===== config.mk =====
export PLATFORM = asap7
export DESIGN_NAME = compare_lock_monitor
export DESIGN_NICKNAME = d
export VERILOG_FILES = /design/src/rtl/compare_lock_monitor.sv
export SDC_FILE = /design/constraint.sdc
export NUM_CORES = 1
export LEC_CHECK = 0
export BUFFER_PORTS_ARGS = -buffer_cell BUFx2_ASAP7_75t_R
export CAP_MARGIN = 20
export CORE_ASPECT_RATIO = 0.8
export CORE_MARGIN = 2
export CORE_UTILIZATION = 50
export CORNER = TC
export DETAILED_ROUTE_END_ITERATION = 12
export PLACE_DENSITY_LB_ADDON = 0.3
export SLEW_MARGIN = 30
export SYNTH_ARGS = -nofsm -noshare
export SYNTH_HDL_FRONTEND = slang
export SYNTH_SLANG_ARGS = --single-unit

===== constraint.sdc =====
# times in ps, capacitances in fF
create_clock -name clk -period 292 [get_ports clk]
set_input_delay 58.4 -clock clk [delete_from_list [all_inputs] [get_ports clk]]
set_output_delay 58.4 -clock clk [all_outputs]
set_load 1 [all_outputs]

===== src/rtl/compare_lock_monitor.sv =====
// Lock monitor for a 3-flag comparator stream: tracks equal runs, locks after
// LOCK_RUN equal samples, unlocks after UNLOCK_MISS misses, faults on non-one-hot flags.
module compare_lock_monitor #(
  parameter int unsigned LOCK_RUN    = 4,
  parameter int unsigned UNLOCK_MISS = 2
) (
  input  logic       clk,
  input  logic       rst,
  input  logic       clear,
  input  logic       in_valid,
  input  logic       A_equal_B,
  input  logic       A_greater_B,
  input  logic       A_less_B,
  output logic       locked,
  output logic [1:0] state,
  output logic [3:0] run_len,
  output logic [7:0] eq_count,
  output logic [7:0] gt_count,
  output logic [7:0] lt_count,
  output logic       err
);

  typedef enum logic [1:0] {
    ST_SEARCH = 2'b00,
    ST_LOCKED = 2'b01,
    ST_FAULT  = 2'b10
  } state_e;

  localparam logic [3:0] LOCK_RUN_L    = 4'(LOCK_RUN);
  localparam logic [2:0] UNLOCK_MISS_L = 3'(UNLOCK_MISS);

  state_e     state_q,  state_d;
  logic       locked_q, locked_d;
  logic [3:0] run_q,    run_d;
  logic [7:0] eq_q,     eq_d;
  logic [7:0] gt_q,     gt_d;
  logic [7:0] lt_q,     lt_d;
  logic [2:0] miss_q,   miss_d;
  logic       err_q,    err_d;

  logic [2:0] flags;
  logic       legal;
  logic [3:0] run_inc;
  logic [2:0] miss_inc;

  assign flags    = {A_equal_B, A_greater_B, A_less_B};
  assign legal    = (flags == 3'b100) || (flags == 3'b010) || (flags == 3'b001);
  assign run_inc  = (run_q == 4'd15) ? run_q : run_q + 4'd1;
  assign miss_inc = miss_q + 3'd1;

  always_comb begin
    // NOTE: every next-state signal takes its hold value first, so no path
    // through this block leaves one unassigned and no latch is inferred.
    state_d = state_q;
    run_d   = run_q;
    eq_d    = eq_q;
    gt_d    = gt_q;
    lt_d    = lt_q;
    miss_d  = miss_q;
    err_d   = err_q;

    if (clear) begin
      state_d = ST_SEARCH;
      run_d   = '0;
      eq_d    = '0;
      gt_d    = '0;
      lt_d    = '0;
      miss_d  = '0;
      err_d   = 1'b0;
    end else if (in_valid && (state_q != ST_FAULT)) begin
      if (!legal) begin
        err_d   = 1'b1;
        state_d = ST_FAULT;
      end else begin
        if (A_equal_B) begin
          run_d = run_inc;
          if (eq_q != 8'hFF) eq_d = eq_q + 8'd1;
        end else begin
          run_d = '0;
          if (A_greater_B && (gt_q != 8'hFF)) gt_d = gt_q + 8'd1;
          if (A_less_B    && (lt_q != 8'hFF)) lt_d = lt_q + 8'd1;
        end

        case (state_q)
          ST_SEARCH: begin
            if (A_equal_B && (run_inc == LOCK_RUN_L)) state_d = ST_LOCKED;
          end
          ST_LOCKED: begin
            if (A_equal_B) begin
              miss_d = '0;
            end else if (miss_inc == UNLOCK_MISS_L) begin
              state_d = ST_SEARCH;
              miss_d  = '0;
              run_d   = '0;
            end else begin
              miss_d = miss_inc;
            end
          end
          default: ;
        endcase
      end
    end

    locked_d = (state_d == ST_LOCKED);
  end

  // NOTE: reset is synchronous, so it is simply the highest-priority branch
  // inside the clocked block; all state uses non-blocking assignments.
  always_ff @(posedge clk) begin
    if (rst) begin
      state_q  <= ST_SEARCH;
      locked_q <= 1'b0;
      run_q    <= '0;
      eq_q     <= '0;
      gt_q     <= '0;
      lt_q     <= '0;
      miss_q   <= '0;
      err_q    <= 1'b0;
    end else begin
      state_q  <= state_d;
      locked_q <= locked_d;
      run_q    <= run_d;
      eq_q     <= eq_d;
      gt_q     <= gt_d;
      lt_q     <= lt_d;
      miss_q   <= miss_d;
      err_q    <= err_d;
    end
  end

  assign locked   = locked_q;
  assign state    = state_q;
  assign run_len  = run_q;
  assign eq_count = eq_q;
  assign gt_count = gt_q;
  assign lt_count = lt_q;
  assign err      = err_q;

endmodule

==> results.txt, run 1 <==
The tree is rooted in a BUFx2_ASAP7_75t_R. TritonCTS built the clock tree. The run gives 26.46 µm² as the post-synthesis instance area. The post-detailed-route via-to-cell ratio works out to 6.289. Counting instances in the post-synthesis netlist gives the leading cell types as INVx1_ASAP7_75t_R, DFFHQNx1_ASAP7_75t_R, OR3x1_ASAP7_75t_R, AND2x2_ASAP7_75t_R, AND3x1_ASAP7_75t_R. The worst min-delay path class is primary input to flip-flop.

In this run the worst setup path begins at eq_count[3]. For the number of unique standard cell types used by synthesis, the log shows 35. The worst path arrival time is 303 ps. The vertical die dimension is 10.51 µm, and the global-route wire length before repair is 820 µm. The top-area cell type share of the netlist area is 0.3857, and the static power due to leakage is 30.09 nW.

The top-level port count came out at 39. The flow ran to the end, and the final reports show no timing, DRC or antenna violations. The tools report the category of the worst setup path capture point as a flip-flop.

The path depth of the worst reg2reg path was 5; the number of standard cells in the final layout excluding fillers was 308. For the global router's overall resource usage, the log shows 0.04909. The share of the cycle needed by the critical path after routing was 0.9083. The nature of the critical path startpoint was a flip-flop. The run gives 55 ps as the insertion delay to the later sink of the worst-skew pair.

The clock drives 35 sinks. The relative max-transition margin is 0.7647, and the number of buffers created by CTS is 5. Once the clock tree was built, the resizer swapped 0 gates to a different size.

The clock passes through at most 2 buffers. Post-CTS timing repair inserted 0 buffers for setup. The share of post-route cells with drive strength above 1 was 0.3626.

The floorplan die width is 12.13 µm, and the number of synthesized register bits is 35. The count of max-cap constraint violations came out at 0. For the portion of the post-synthesis area used by sequential elements, the log shows 0.3857.

Summed over all instances, the cell type with the most area after synthesis is DFFHQNx1_ASAP7_75t_R. The worst register-to-register path begins at eq_count[3]. For this block, the via count after detailed routing is 1937. At the end of the flow, the number of nets in the layout was 268.

Once detailed placement completed, the half-perimeter wirelength came to 392.9 µm. The tools report the number of cells after detailed placement as 300. The fraction of registers with async set or reset after synthesis works out to 0.

After clock tree synthesis, the clock-pin slew on the worst setup and hold paths is 37 ps. The first detailed-routing pass ran for 2 iterations. The effective utilization at floorplan was 0.5296. The worst register-to-register path ends at eq_count[7]. The number of endpoints with negative hold slack in the final report came out at 0.

After technology mapping, the gate count stands at 213. The total of endpoints with negative setup slack in the final report was 0. The number of global-route vias before repair was 1741; the slew at the pin closest to its max-slew limit was 75.30 ps. The worst setup path is of the flip-flop to flip-flop kind.

Averaged over all synthesized cells, the footprint is 0.1242 µm². The core region is 49.97 µm². Hold is met by 41.52 ps.

The DRC marker count from the first detailed-route iteration is 71, and the cell area power density is 7444 nW/µm². The die covers 127.5 µm². The number of port buffers is 38. The most used flip-flop cell after synthesis is DFFHQNx1_ASAP7_75t_R.

The maximum clock rate came out at 3771 MHz. Entering global routing, the biggest net connects 12 pins. Compared with the post-synthesis result, the final layout area differs by 18.62%. Of all nets on the critical path, the largest fanout is 4. The number of warnings printed during yosys synthesis was 1. IR analysis of the VDD net gives a maximum drop of 2937 µV. In the post-synthesis netlist, the cell with the most instances is INVx1_ASAP7_75t_R. Data on the critical path is required at its endpoint by 330 ps.

In the final timing run, aggregate negative setup slack is 0 ps. In the routed design, unresolved DRC markers number 0. The number of nets with antenna violations after detailed routing came out at 0.

The tools report the worst setup path endpoint as eq_count[7]. The depth of the CTS H-tree is 2. The routed design could run at a clock period as short as 265.2 ps. The tools report the worst-case register-to-register setup slack as 27 ps. The initialized floorplan defines 23 standard-cell rows. The count of antenna diodes in the layout is 0, and the final weighted congestion of routability-driven global placement is 0.5606. For the synthesized net count, the log shows 220. By area the synthesized netlist is led by DFFHQNx1_ASAP7_75t_R, INVx1_ASAP7_75t_R, OR3x1_ASAP7_75t_R, OAI21x1_ASAP7_75t_R, XNOR2x1_ASAP7_75t_R. Dividing the detail-routed wire length by the instance count gives 1.620 µm. The number of hold buffers added after CTS was 0. The tools report the total count of max-transition violations in the final report as 0.

For this block, the routed nets add up to 499 µm of wire. For the total global routing overflow, the log shows 0. Across the routed clock network, the largest skew measured is 6.321 ps. Setup repair after global routing left no endpoint under its margin.
[through the flow]
stage | util | area, µm² | setup WS (ps) | power [mW]
after CTS | 0.6282 | 31.39 | 28.42 | 0.2340
after detailed placement | 0.6166 | 30.81 | 24.21 | 0.1667
after floorplan | - | 26.46 | 38.26 | 0.1627
final | 0.6282 | 31.39 | 26.78 | 0.2337
after global placement | 0.6166 | 30.81 | 26.86 | 0.1666
after global routing | 0.6282 | 31.39 | 19.28 | 0.2399
[per-layer routing]
| layer | up-vias | wire length [µm] | GRT usage |
|---|---|---|---|
| M5 | 0 | 16 | 0.01673 |
| M2 | 1014 | 219 | 0.1139 |
| M6 | 0 | 0 | 0 |
| M3 | 96 | 214 | 0.08301 |
| M4 | 26 | 49 | 0.02785 |
| M1 | 801 | - | - |
| M7 | - | 0 | 0 |
[kinds of logic after synthesis]
family | count (synthesis) | share of synthesized area
buffers and inverters | 47 | 0.09091
flip-flops | 35 | 0.3857
XOR/XNOR | 9 | 0.05785
AO/OA/AOI/OAI | 36 | 0.1543
AND/OR/NAND/NOR | 86 | 0.3113
[worst min path at each step]
| stage | from | endpoint | depth (start not counted) |
|---|---|---|---|
| 2_1_floorplan | err | err | 1 |
| 3_3_place_gp | err | err | 1 |
| 3_5_place_dp | err | err | 1 |
| 4_1_cts | A_equal_B | run_len[3] | 2 |
| 5_1_grt | A_equal_B | run_len[3] | 2 |
| 6_report | A_equal_B | run_len[3] | 2 |
[cell type report]
class,count,area [µm²]
fillers,301,18.57
multi-input cells,131,13.85
flip-flops and latches,35,10.21
repair buffers,47,3.558
inverters,41,1.852
well taps,46,1.341
clock buffers,6,0.4374
clock inverters,2,0.1458
[report_power, final]
part | internal, mW | switching, mW | total (mW)
Combinational | 0.00696 | 0.0112 | 0.0182
Clock | 0.0236 | 0.0499 | 0.0735
Sequential | 0.141 | 0.000596 | 0.142
[worst max-delay path: stages, from the launching register on]
cell and delay, ps:
DFFHQNx1_ASAP7_75t_R 71, OR4x1_ASAP7_75t_R 51, OR2x2_ASAP7_75t_R 30, OR4x1_ASAP7_75t_R 50, OR3x1_ASAP7_75t_R 36, OAI21x1_ASAP7_75t_R 9
[state kept, by name, indices dropped and copies added, names as in the netlist]
| name | cells |
|---|---|
| gt_count | 8 |
| locked | 1 |
| run_len | 4 |
| lt_count | 8 |
| err | 1 |
| miss_q | 3 |
| state | 2 |
| eq_count | 8 |
[cells in the final DEF, fill, tap and decap left out, types with 2 or more instances in the layout]
master | netlist | routed
AND4x1_ASAP7_75t_R | 3 | 3
NOR3x1_ASAP7_75t_R | 2 | 2
BUFx2_ASAP7_75t_R | 4 | 44
AND2x2_ASAP7_75t_R | 11 | 11
OR5x1_ASAP7_75t_R | 4 | 4
OR4x1_ASAP7_75t_R | 7 | 7
AND3x1_ASAP7_75t_R | 11 | 11
BUFx3_ASAP7_75t_R | 0 | 9
OR3x1_ASAP7_75t_R | 16 | 16
XNOR2x1_ASAP7_75t_R | 6 | 6
AO21x1_ASAP7_75t_R | 6 | 6
AND3x2_ASAP7_75t_R | 2 | 2
AND5x1_ASAP7_75t_R | 3 | 3
INVx1_ASAP7_75t_R | 39 | 39
DFFHQNx1_ASAP7_75t_R | 35 | 35
XNOR2x2_ASAP7_75t_R | 2 | 2
INVx3_ASAP7_75t_R | 0 | 2
NAND2x1_ASAP7_75t_R | 7 | 7
OR2x2_ASAP7_75t_R | 7 | 7
NOR2x1_ASAP7_75t_R | 9 | 9
OA211x2_ASAP7_75t_R | 6 | 6
OA21x2_ASAP7_75t_R | 5 | 5
AOI21x1_ASAP7_75t_R | 5 | 5
OAI21x1_ASAP7_75t_R | 10 | 10
Note: power is estimated with default switching activity, not from simulation.
==> run 2, diff against run 1 <==
--- a/config.mk
+++ b/config.mk
@@ -9,5 +9,4 @@
 export CAP_MARGIN = 20
 export CORE_ASPECT_RATIO = 0.8
-export CORE_MARGIN = 2
 export CORE_UTILIZATION = 50
 export CORNER = TC
==> constraint.sdc (replaced) <==
# times in ps, capacitances in fF
create_clock -name clk -period 292 [get_ports clk]
set_input_delay 14.6 -clock clk [delete_from_list [all_inputs] [get_ports clk]]
set_output_delay 14.6 -clock clk [all_outputs]
set_load 0.5 [all_outputs]
==> results.txt, run 2 (same netlist as run 1, synthesis figures left out) <==
The path depth of the worst reg2reg path was 5 (unchanged); the global router's overall resource usage was 0.07000 (+0.02091). The maximum fanout along the worst path is 11 (+7), and the final critical path time including I/O delays and setup is 260.2 ps (-4.993 ps). The peak per-stage delay on the critical path is 70 ps (about the same). The DRC marker count from the first detailed-route iteration came out at 15 (-79%).

For the total of fill cells in the finished design, the log shows 293 (-2.7%). The worst register-to-register path begins at state[1]. Setup repair after global routing left no endpoint under its margin.

The depth of the CTS H-tree is 2 (unchanged). Compared with the post-synthesis result, the final layout area differs by 18.90%. The post-CTS repair timing setup buffer count was 0 (unchanged). The count of cells along the worst hold path was 3 (+1); the endpoint required time on the critical path was 330 ps (about the same).

The capture instance of the worst register-to-register path was lt_count[5]. The number of port buffers is 38 (unchanged). The tools report the total count of max-transition violations in the final report as 0 (unchanged). On the critical path the largest part of the delay comes from simple AND/OR/NAND/NOR gates. The tools report the cell row count as 23 (unchanged). The register clock-pin slew on the reported worst setup and hold paths works out to 36 ps (about the same). The library cells used most frequently in the layout, excluding fill and tap cells, are BUFx2_ASAP7_75t_R, INVx1_ASAP7_75t_R, DFFHQNx1_ASAP7_75t_R, OR3x1_ASAP7_75t_R.

The cell area power density came out at 7870 nW/µm² (+5.7%). Placeable core region: 50.30 µm² (+0.67%). By startpoint and endpoint, the worst setup path is classified as flip-flop to flip-flop. The effective utilization at floorplan came out at 0.5261 (-0.003527).

The worst setup path is captured at a flip-flop. The slew at the pin closest to its max-slew limit came out at 72.98 ps (-2.319 ps). Number of buffers created by CTS: 5 (unchanged).

The run gives 3039 µV (+3.5%) as the largest vdd supply drop. The hold-critical path endpoint is eq_count[4]. The tools report the count of antenna diodes in the layout as 0 (unchanged). The logs give 86.19 µm² (-32%) for the area enclosed by the die boundary and 0 ps (unchanged) for the sum of negative setup slack. The global-route wire length before repair came out at 759 µm (-7.4%). The relative max-transition margin came out at 0.7719 (+0.007246).

TritonCTS built the clock tree. Walking the worst path, the cells encountered are INVx4, AO21x1, OR4x2, OR3x1, AOI21x1. The number of clock sinks is 35 (unchanged).

The tools report the total of endpoints with negative setup slack in the final report as 0 (unchanged). The static power due to leakage is 30.15 nW (+0.18%). The worst hold path begins at rst. Worst-case register-to-register setup slack: 32 ps (+5 ps). The maximum clock rate was 3843 MHz (+1.9%); the DRC violation count after routing was 0 (unchanged). The iteration count of the initial detailed-routing pass is 2 (unchanged), and the buffer levels on the longest clock path is 2 (unchanged). Post-detailed-route via-to-cell ratio: 6.287 (about the same). The slowest stage of the critical path belongs to the cell DFFHQNx1_ASAP7_75t_R. The logs give 34.61 ps (+10.40 ps) for the worst slack at placement and 0 (unchanged) for the total global routing overflow. The logs give 449 µm (-10%) for the wire length reported by the detailed router and 0 (unchanged) for the number of gates given a new drive strength after cts.

The share of post-route cells with drive strength above 1 is 0.3602 (-0.002442). The sum of net half-perimeters after detailed placement came out at 354 µm (-9.9%). The insertion delay to the later sink of the worst-skew pair is 53 ps (-2 ps). Library cell used as clock root buffer: BUFx2_ASAP7_75t_R. The worst hold path belongs to the class primary input to flip-flop. The count of max-cap constraint violations came out at 0 (unchanged).

The count of nets after finishing came out at 267 (-0.37%). The number of global-route vias before repair came out at 1831 (+5.2%). The logs give 0 (unchanged) for the number of nets with antenna violations after detailed routing and 12 (unchanged) for the pin count of the biggest net entering global routing.

For the top-level port count, the log shows 39 (unchanged). The vertical die dimension is 8.506 µm (-19%), and the routed length per placed instance is 1.463 µm (-9.7%). The floorplan die width works out to 10.13 µm (-16%). The number of endpoints with negative hold slack in the final report came out at 0 (unchanged). The setup slack of the critical path after layout was 31.78 ps (+4.994 ps); the final weighted congestion of routability-driven global placement was 0.5267 (-6.0%).

The critical path buffer and inverter count is 1 (+1), and the share of the cycle needed by the critical path after routing is 0.8912 (-0.01710). The run finished with clean final reports. For the worst-case clock skew, the log shows 6.021 ps (-0.3005 ps).

For the worst path arrival time, the log shows 299 ps (-5 ps). The worst setup path is launched from a flip-flop. The library cell used most frequently in the layout, excluding fill and tap cells, is BUFx2_ASAP7_75t_R. The tools report the via count as 1930 (-0.36%).
run 2: cell types whose count changed in the layout (fill, tap and decap cells not counted):
| cell | delta |
|---|---|
| BUFx3_ASAP7_75t_R | -2 |
| BUFx10_ASAP7_75t_R | +1 |
| BUFx4f_ASAP7_75t_R | +1 |
| INVx3_ASAP7_75t_R | -1 |
run 2: worst max path at each step:
stage                      startpoint           to  cells past startpoint
after floorplan              state[1]  lt_count[5]                      6
after global placement    eq_count[3]  eq_count[3]                      5
after detailed placement  lt_count[4]  lt_count[5]                      5
after CTS                    state[1]  lt_count[5]                      5
after global routing         state[1]  lt_count[5]                      5
final                        state[1]  lt_count[5]                      5
run 2: final cells by class:
cell class / instances / area [µm²] / area share
Inverter: 41 / 1.852 / 0.05885
Multi-Input combinational cell: 131 / 13.85 / 0.4402
Timing Repair Buffer: 46 / 3.455 / 0.1098
Clock buffer: 7 / 0.6853 / 0.02178
Sequential cell: 35 / 10.21 / 0.3244
Clock inverter: 1 / 0.07290 / 0.002317
Tap cell: 46 / 1.341 / 0.04263
run 2: where the power goes:
part	leakage (nW)	total, mW	internal [mW]	switching, mW
logic	21.6	0.0179	0.00680	0.0111
registers	7.66	0.142	0.141	0.000603
clock network	0.861	0.0877	0.0393	0.0484
run 2: through the flow:
step	power (mW)	utilization	cell area, µm²	instances	hold WS (ps)
6_report	0.2476	0.6255	31.46	307	5.245
4_1_cts	0.2492	0.6255	31.46	307	3.674
3_5_place_dp	0.1661	0.6090	30.63	298	53.96
5_1_grt	0.2541	0.6255	31.46	307	2.502
2_1_floorplan	0.1626	-	26.46	213	52.01
3_3_place_gp	0.1661	0.6090	30.63	298	53.36
run 2: repair_timing:
action | 4_1_cts | 5_1_grt
endpoints found under the hold margin | 1 | 0
endpoints found under the setup margin | 0 | 0
hold buffers | 1 | 0
run 2: tightest hold or removal path, delay by kind of cell:
kind / cells / cell delay [ps]
AND/OR/NAND/NOR: 1 / 33
AO/OA/AOI/OAI: 1 / 13
buffers and inverters: 1 / 14
run 2: layer usage:
metal / global-route usage / wire length [µm] / part of all wire
M5: 0.02805 / 18 / 0.040
M6: 0 / 0 / 0
M2: 0.1611 / 191 / 0.43
M7: 0 / 0 / 0
M3: 0.1197 / 185 / 0.41
M4: 0.03663 / 53 / 0.12
==> run 3, diff against run 2 <==
- ABC_AREA: unset -> 1
==> results.txt, run 3 <==
The sum of negative setup slack was 0 ps (unchanged); the cell-internal power was 181.2 µW (-3.4%). The global router's overall resource usage came out at 0.06547 (-0.004532). Startpoint-to-endpoint class of the critical path: flip-flop to flip-flop. The placement-stage cell area is 35.39 µm² (+16%). The nature of the critical path startpoint was a flip-flop.

In the post-synthesis netlist, the biggest area contributors are DFFHQNx1_ASAP7_75t_R, AOI21x1_ASAP7_75t_R, NAND2x1_ASAP7_75t_R, NOR2x1_ASAP7_75t_R, XOR2x2_ASAP7_75t_R. The endpoint required time on the critical path is 332 ps (+2 ps), and the pin count of the biggest net entering global routing is 13 (+1). Clock tree synthesis selected as its root buffer the cell BUFx2_ASAP7_75t_R. The portion of the post-synthesis area used by sequential elements was 0.3314 (-0.05424); the buffer levels on the longest clock path was 2 (unchanged). Number of nets with antenna violations after detailed routing: 0 (unchanged). The tools report the number of gates given a new drive strength after cts as 0 (unchanged). Count of max-cap constraint violations: 0 (unchanged). The library cells used most frequently in the layout, excluding fill and tap cells, are BUFx2_ASAP7_75t_R, INVx1_ASAP7_75t_R, DFFHQNx1_ASAP7_75t_R, NAND2x1_ASAP7_75t_R, AOI21x1_ASAP7_75t_R. The final weighted congestion of routability-driven global placement was 0.5442 (+3.3%). The tools report the number of unique standard cell types used by synthesis as 23 (-34%). The worst min-delay path class was primary input to flip-flop.

The average cell area after synthesis came out at 0.1242 µm² (about the same). The maximum fanout along the worst path was 4 (-7). The category of the worst setup path capture point was a flip-flop. The logs give 0.6144 (-0.01110) for the final core area utilization and 32.44 nW (+7.6%) for the static power due to leakage. The path depth of the worst reg2reg path was 8 (+3). The quantity of hold-fixing buffers added after cts was 0 (-1); the final critical path time including I/O delays and setup was 256.4 ps (-3.819 ps).

The share of the cycle needed by the critical path after routing is 0.8781 (-0.01308). The count of cells along the worst hold path came out at 4 (+1). The sum of net half-perimeters after detailed placement is 387.2 µm (+9.4%). Worst-case clock skew: 4.720 ps (-1.300 ps). The top-area cell type share of the netlist area is 0.3314 (-0.05424), and the total count of max-transition violations in the final report is 0 (unchanged). The number of clock sinks is 35 (unchanged). The insertion delay to the later sink of the worst-skew pair was 52 ps (about the same).

The post-detailed-route via-to-cell ratio was 5.968 (-5.1%); the synthesized instance count was 248 (+16%). Cell area power density: 6761 nW/µm² (-14%). Setup repair after global routing left no endpoint under its margin. The library cell used most frequently in the layout, excluding fill and tap cells, is BUFx2_ASAP7_75t_R. Cell taking the most area after synthesis: DFFHQNx1_ASAP7_75t_R.

For the number of global-route vias before repair, the log shows 1929 (+5.4%). The run gives 34.53 ps (-0.07760 ps) as the worst slack at placement. The synthesized net count was 255 (+16%).

Area enclosed by the die boundary: 97.15 µm² (+13%). The DRC violation count after routing was 0 (unchanged); the number of port buffers was 38 (unchanged). The post-synthesis instance area was 30.79 µm² (+16%); the sequential group share of total power was 0.584 (+0.010).

TritonCTS built the clock tree. The total of endpoints with negative setup slack in the final report is 0 (unchanged). The register clock-pin slew on the reported worst setup and hold paths works out to 34 ps (-2 ps). The top flip-flop cell by instance count after synthesis is DFFHQNx1_ASAP7_75t_R. The share of post-route cells with drive strength above 1 was 0.3131 (-0.04702). The via count was 2071 (+7.3%).

The tools report the largest vdd supply drop as 1948 µV (-36%). The fraction of registers with async set or reset after synthesis came out at 0 (unchanged). The flow ran to the end, and the final reports show no timing, DRC or antenna violations. The switching portion of total power was 0.2564 (+0.01388). Count of antenna diodes in the layout: 0 (unchanged). The logs give 1 (unchanged) for the number of warnings printed during yosys synthesis and 0.331 (-0.023) for the share of power burned in the clock network.

The logs give 2 (unchanged) for the iteration count of the initial detailed-routing pass and 36.06 µm² (+15%) for the final instance area. The DRC marker count from the first detailed-route iteration was 15 (unchanged); the post-synthesis to final-layout area growth was 17.09%. The run gives 25 (+8.7%) as the cell row count. The run gives 481 µm (+7.1%) as the wire length reported by the detailed router. The global-route wire length before repair was 805 µm (+6.1%); the post-CTS repair timing setup buffer count was 0 (unchanged).

The number of synthesized register bits came out at 35 (unchanged). The number of endpoints with negative hold slack in the final report was 0 (unchanged). The relative max-transition margin was 0.5698 (-0.2021); the floorplan die width was 10.77 µm (+6.3%). The logs give 5 (unchanged) for the number of buffers created by CTS and 3900 MHz (+1.5%) for the maximum clock rate. Ranked by instance count, the synthesized netlist is headed by INVx1_ASAP7_75t_R, DFFHQNx1_ASAP7_75t_R, NAND2x1_ASAP7_75t_R, AOI21x1_ASAP7_75t_R, NOR2x1_ASAP7_75t_R. For the net switching power, the log shows 62.51 µW (+4.1%). Yosys instantiated no cell more often than INVx1_ASAP7_75t_R. The slew at the pin closest to its max-slew limit works out to 137.7 ps (+64.68 ps). For the worst path arrival time, the log shows 297 ps (-2 ps). The run gives 0.085 (+0.013) as the part of the power in combinational logic. The total global routing overflow was 0 (unchanged).

For the count of nets after finishing, the log shows 303 (+13%). For the placeable core region, the log shows 58.68 µm² (+17%). The setup slack of the critical path after layout came out at 35.60 ps (+3.819 ps).

The tools report the worst hold margin as 10.06 ps (+4.812 ps). The top-level port count was 39 (unchanged). The routed length per placed instance was 1.386 µm (-5.2%).

The vertical die dimension is 9.018 µm (+6.0%), and the effective utilization at floorplan is 0.5247 (-0.001367). The depth of the CTS H-tree came out at 2 (unchanged).
==> run 3: cell types whose count changed in the layout (fill, tap and decap cells not counted), moves of 7 or more <==
cell                 delta
NOR2x1_ASAP7_75t_R     +16
XOR2x2_ASAP7_75t_R     +12
AOI21x1_ASAP7_75t_R    +21
OR2x2_ASAP7_75t_R       -7
NAND3x1_ASAP7_75t_R    +11
NAND2x1_ASAP7_75t_R    +20
OR4x1_ASAP7_75t_R       -7
OR3x1_ASAP7_75t_R      -14
==> run 3: path summary, 6_finish.rpt <==
check	start	to	slack, ps
max	eq_count[0]	eq_count[0]	36
min	A_equal_B	miss_q[0]	10
max reg2reg	eq_count[0]	eq_count[0]	36
min reg2reg	err	err	53
==> run 3: per-layer routing <==
layer / track usage / share of wire / wire [µm] / vias to the layer above
M7: 0 / 0 / 0 / -
M6: 0 / 0 / 0 / 0
M5: 0.02577 / 0.048 / 23 / 0
M4: 0.03034 / 0.087 / 42 / 28
M3: 0.1215 / 0.44 / 211 / 92
M2: 0.1428 / 0.42 / 203 / 1076
M1: - / - / - / 875
==> run 3: cells by family (layout without fill, tap and decap cells) <==
| group | after synthesis | count (layout) | synth area share |
|---|---|---|---|
| AND/OR/NAND/NOR | 91 | 91 | 0.3092 |
| AO/OA/AOI/OAI | 57 | 57 | 0.2102 |
| buffers and inverters | 52 | 101 | 0.08144 |
| flip-flops | 35 | 35 | 0.3314 |
| XOR/XNOR | 13 | 13 | 0.06771 |
==> run 3: metrics by stage <==
stage | instances | power [mW]
floorplan | 248 | 0.1640
detailed placement | 339 | 0.1698
CTS | 347 | 0.2453
global route | 347 | 0.2500
global placement | 339 | 0.1696
finish | 347 | 0.2438
==> run 3: power by group through the flow <==
stage | clock network (mW) | registers, mW | logic, mW
after floorplan | 0 | 0.149 | 0.0151
after global placement | 0 | 0.149 | 0.0208
after CTS | 0.0819 | 0.142 | 0.0210
after global routing | 0.0856 | 0.142 | 0.0220
final | 0.0806 | 0.142 | 0.0208
after detailed placement | 0 | 0.149 | 0.0210
==> run 3: worst max-delay path, cell delays in order, from the launching register on <==
cell and delay (ps):
DFFHQNx1_ASAP7_75t_R 73, NOR2x1_ASAP7_75t_R 24, AND2x2_ASAP7_75t_R 30, NAND3x1_ASAP7_75t_R 19, NOR2x1_ASAP7_75t_R 15, NAND2x1_ASAP7_75t_R 24, BUFx3_ASAP7_75t_R 31, NAND3x1_ASAP7_75t_R 13
AOI21x1_ASAP7_75t_R 13
==> run 3: layout make-up <==
type / instances / area, µm²
clock buffers: 8 / 0.6707
fillers: 324 / 22.63
inverters: 49 / 2.289
multi-input cells: 161 / 18.08
flip-flops and latches: 35 / 10.21
well taps: 50 / 1.458
repair buffers: 44 / 3.353
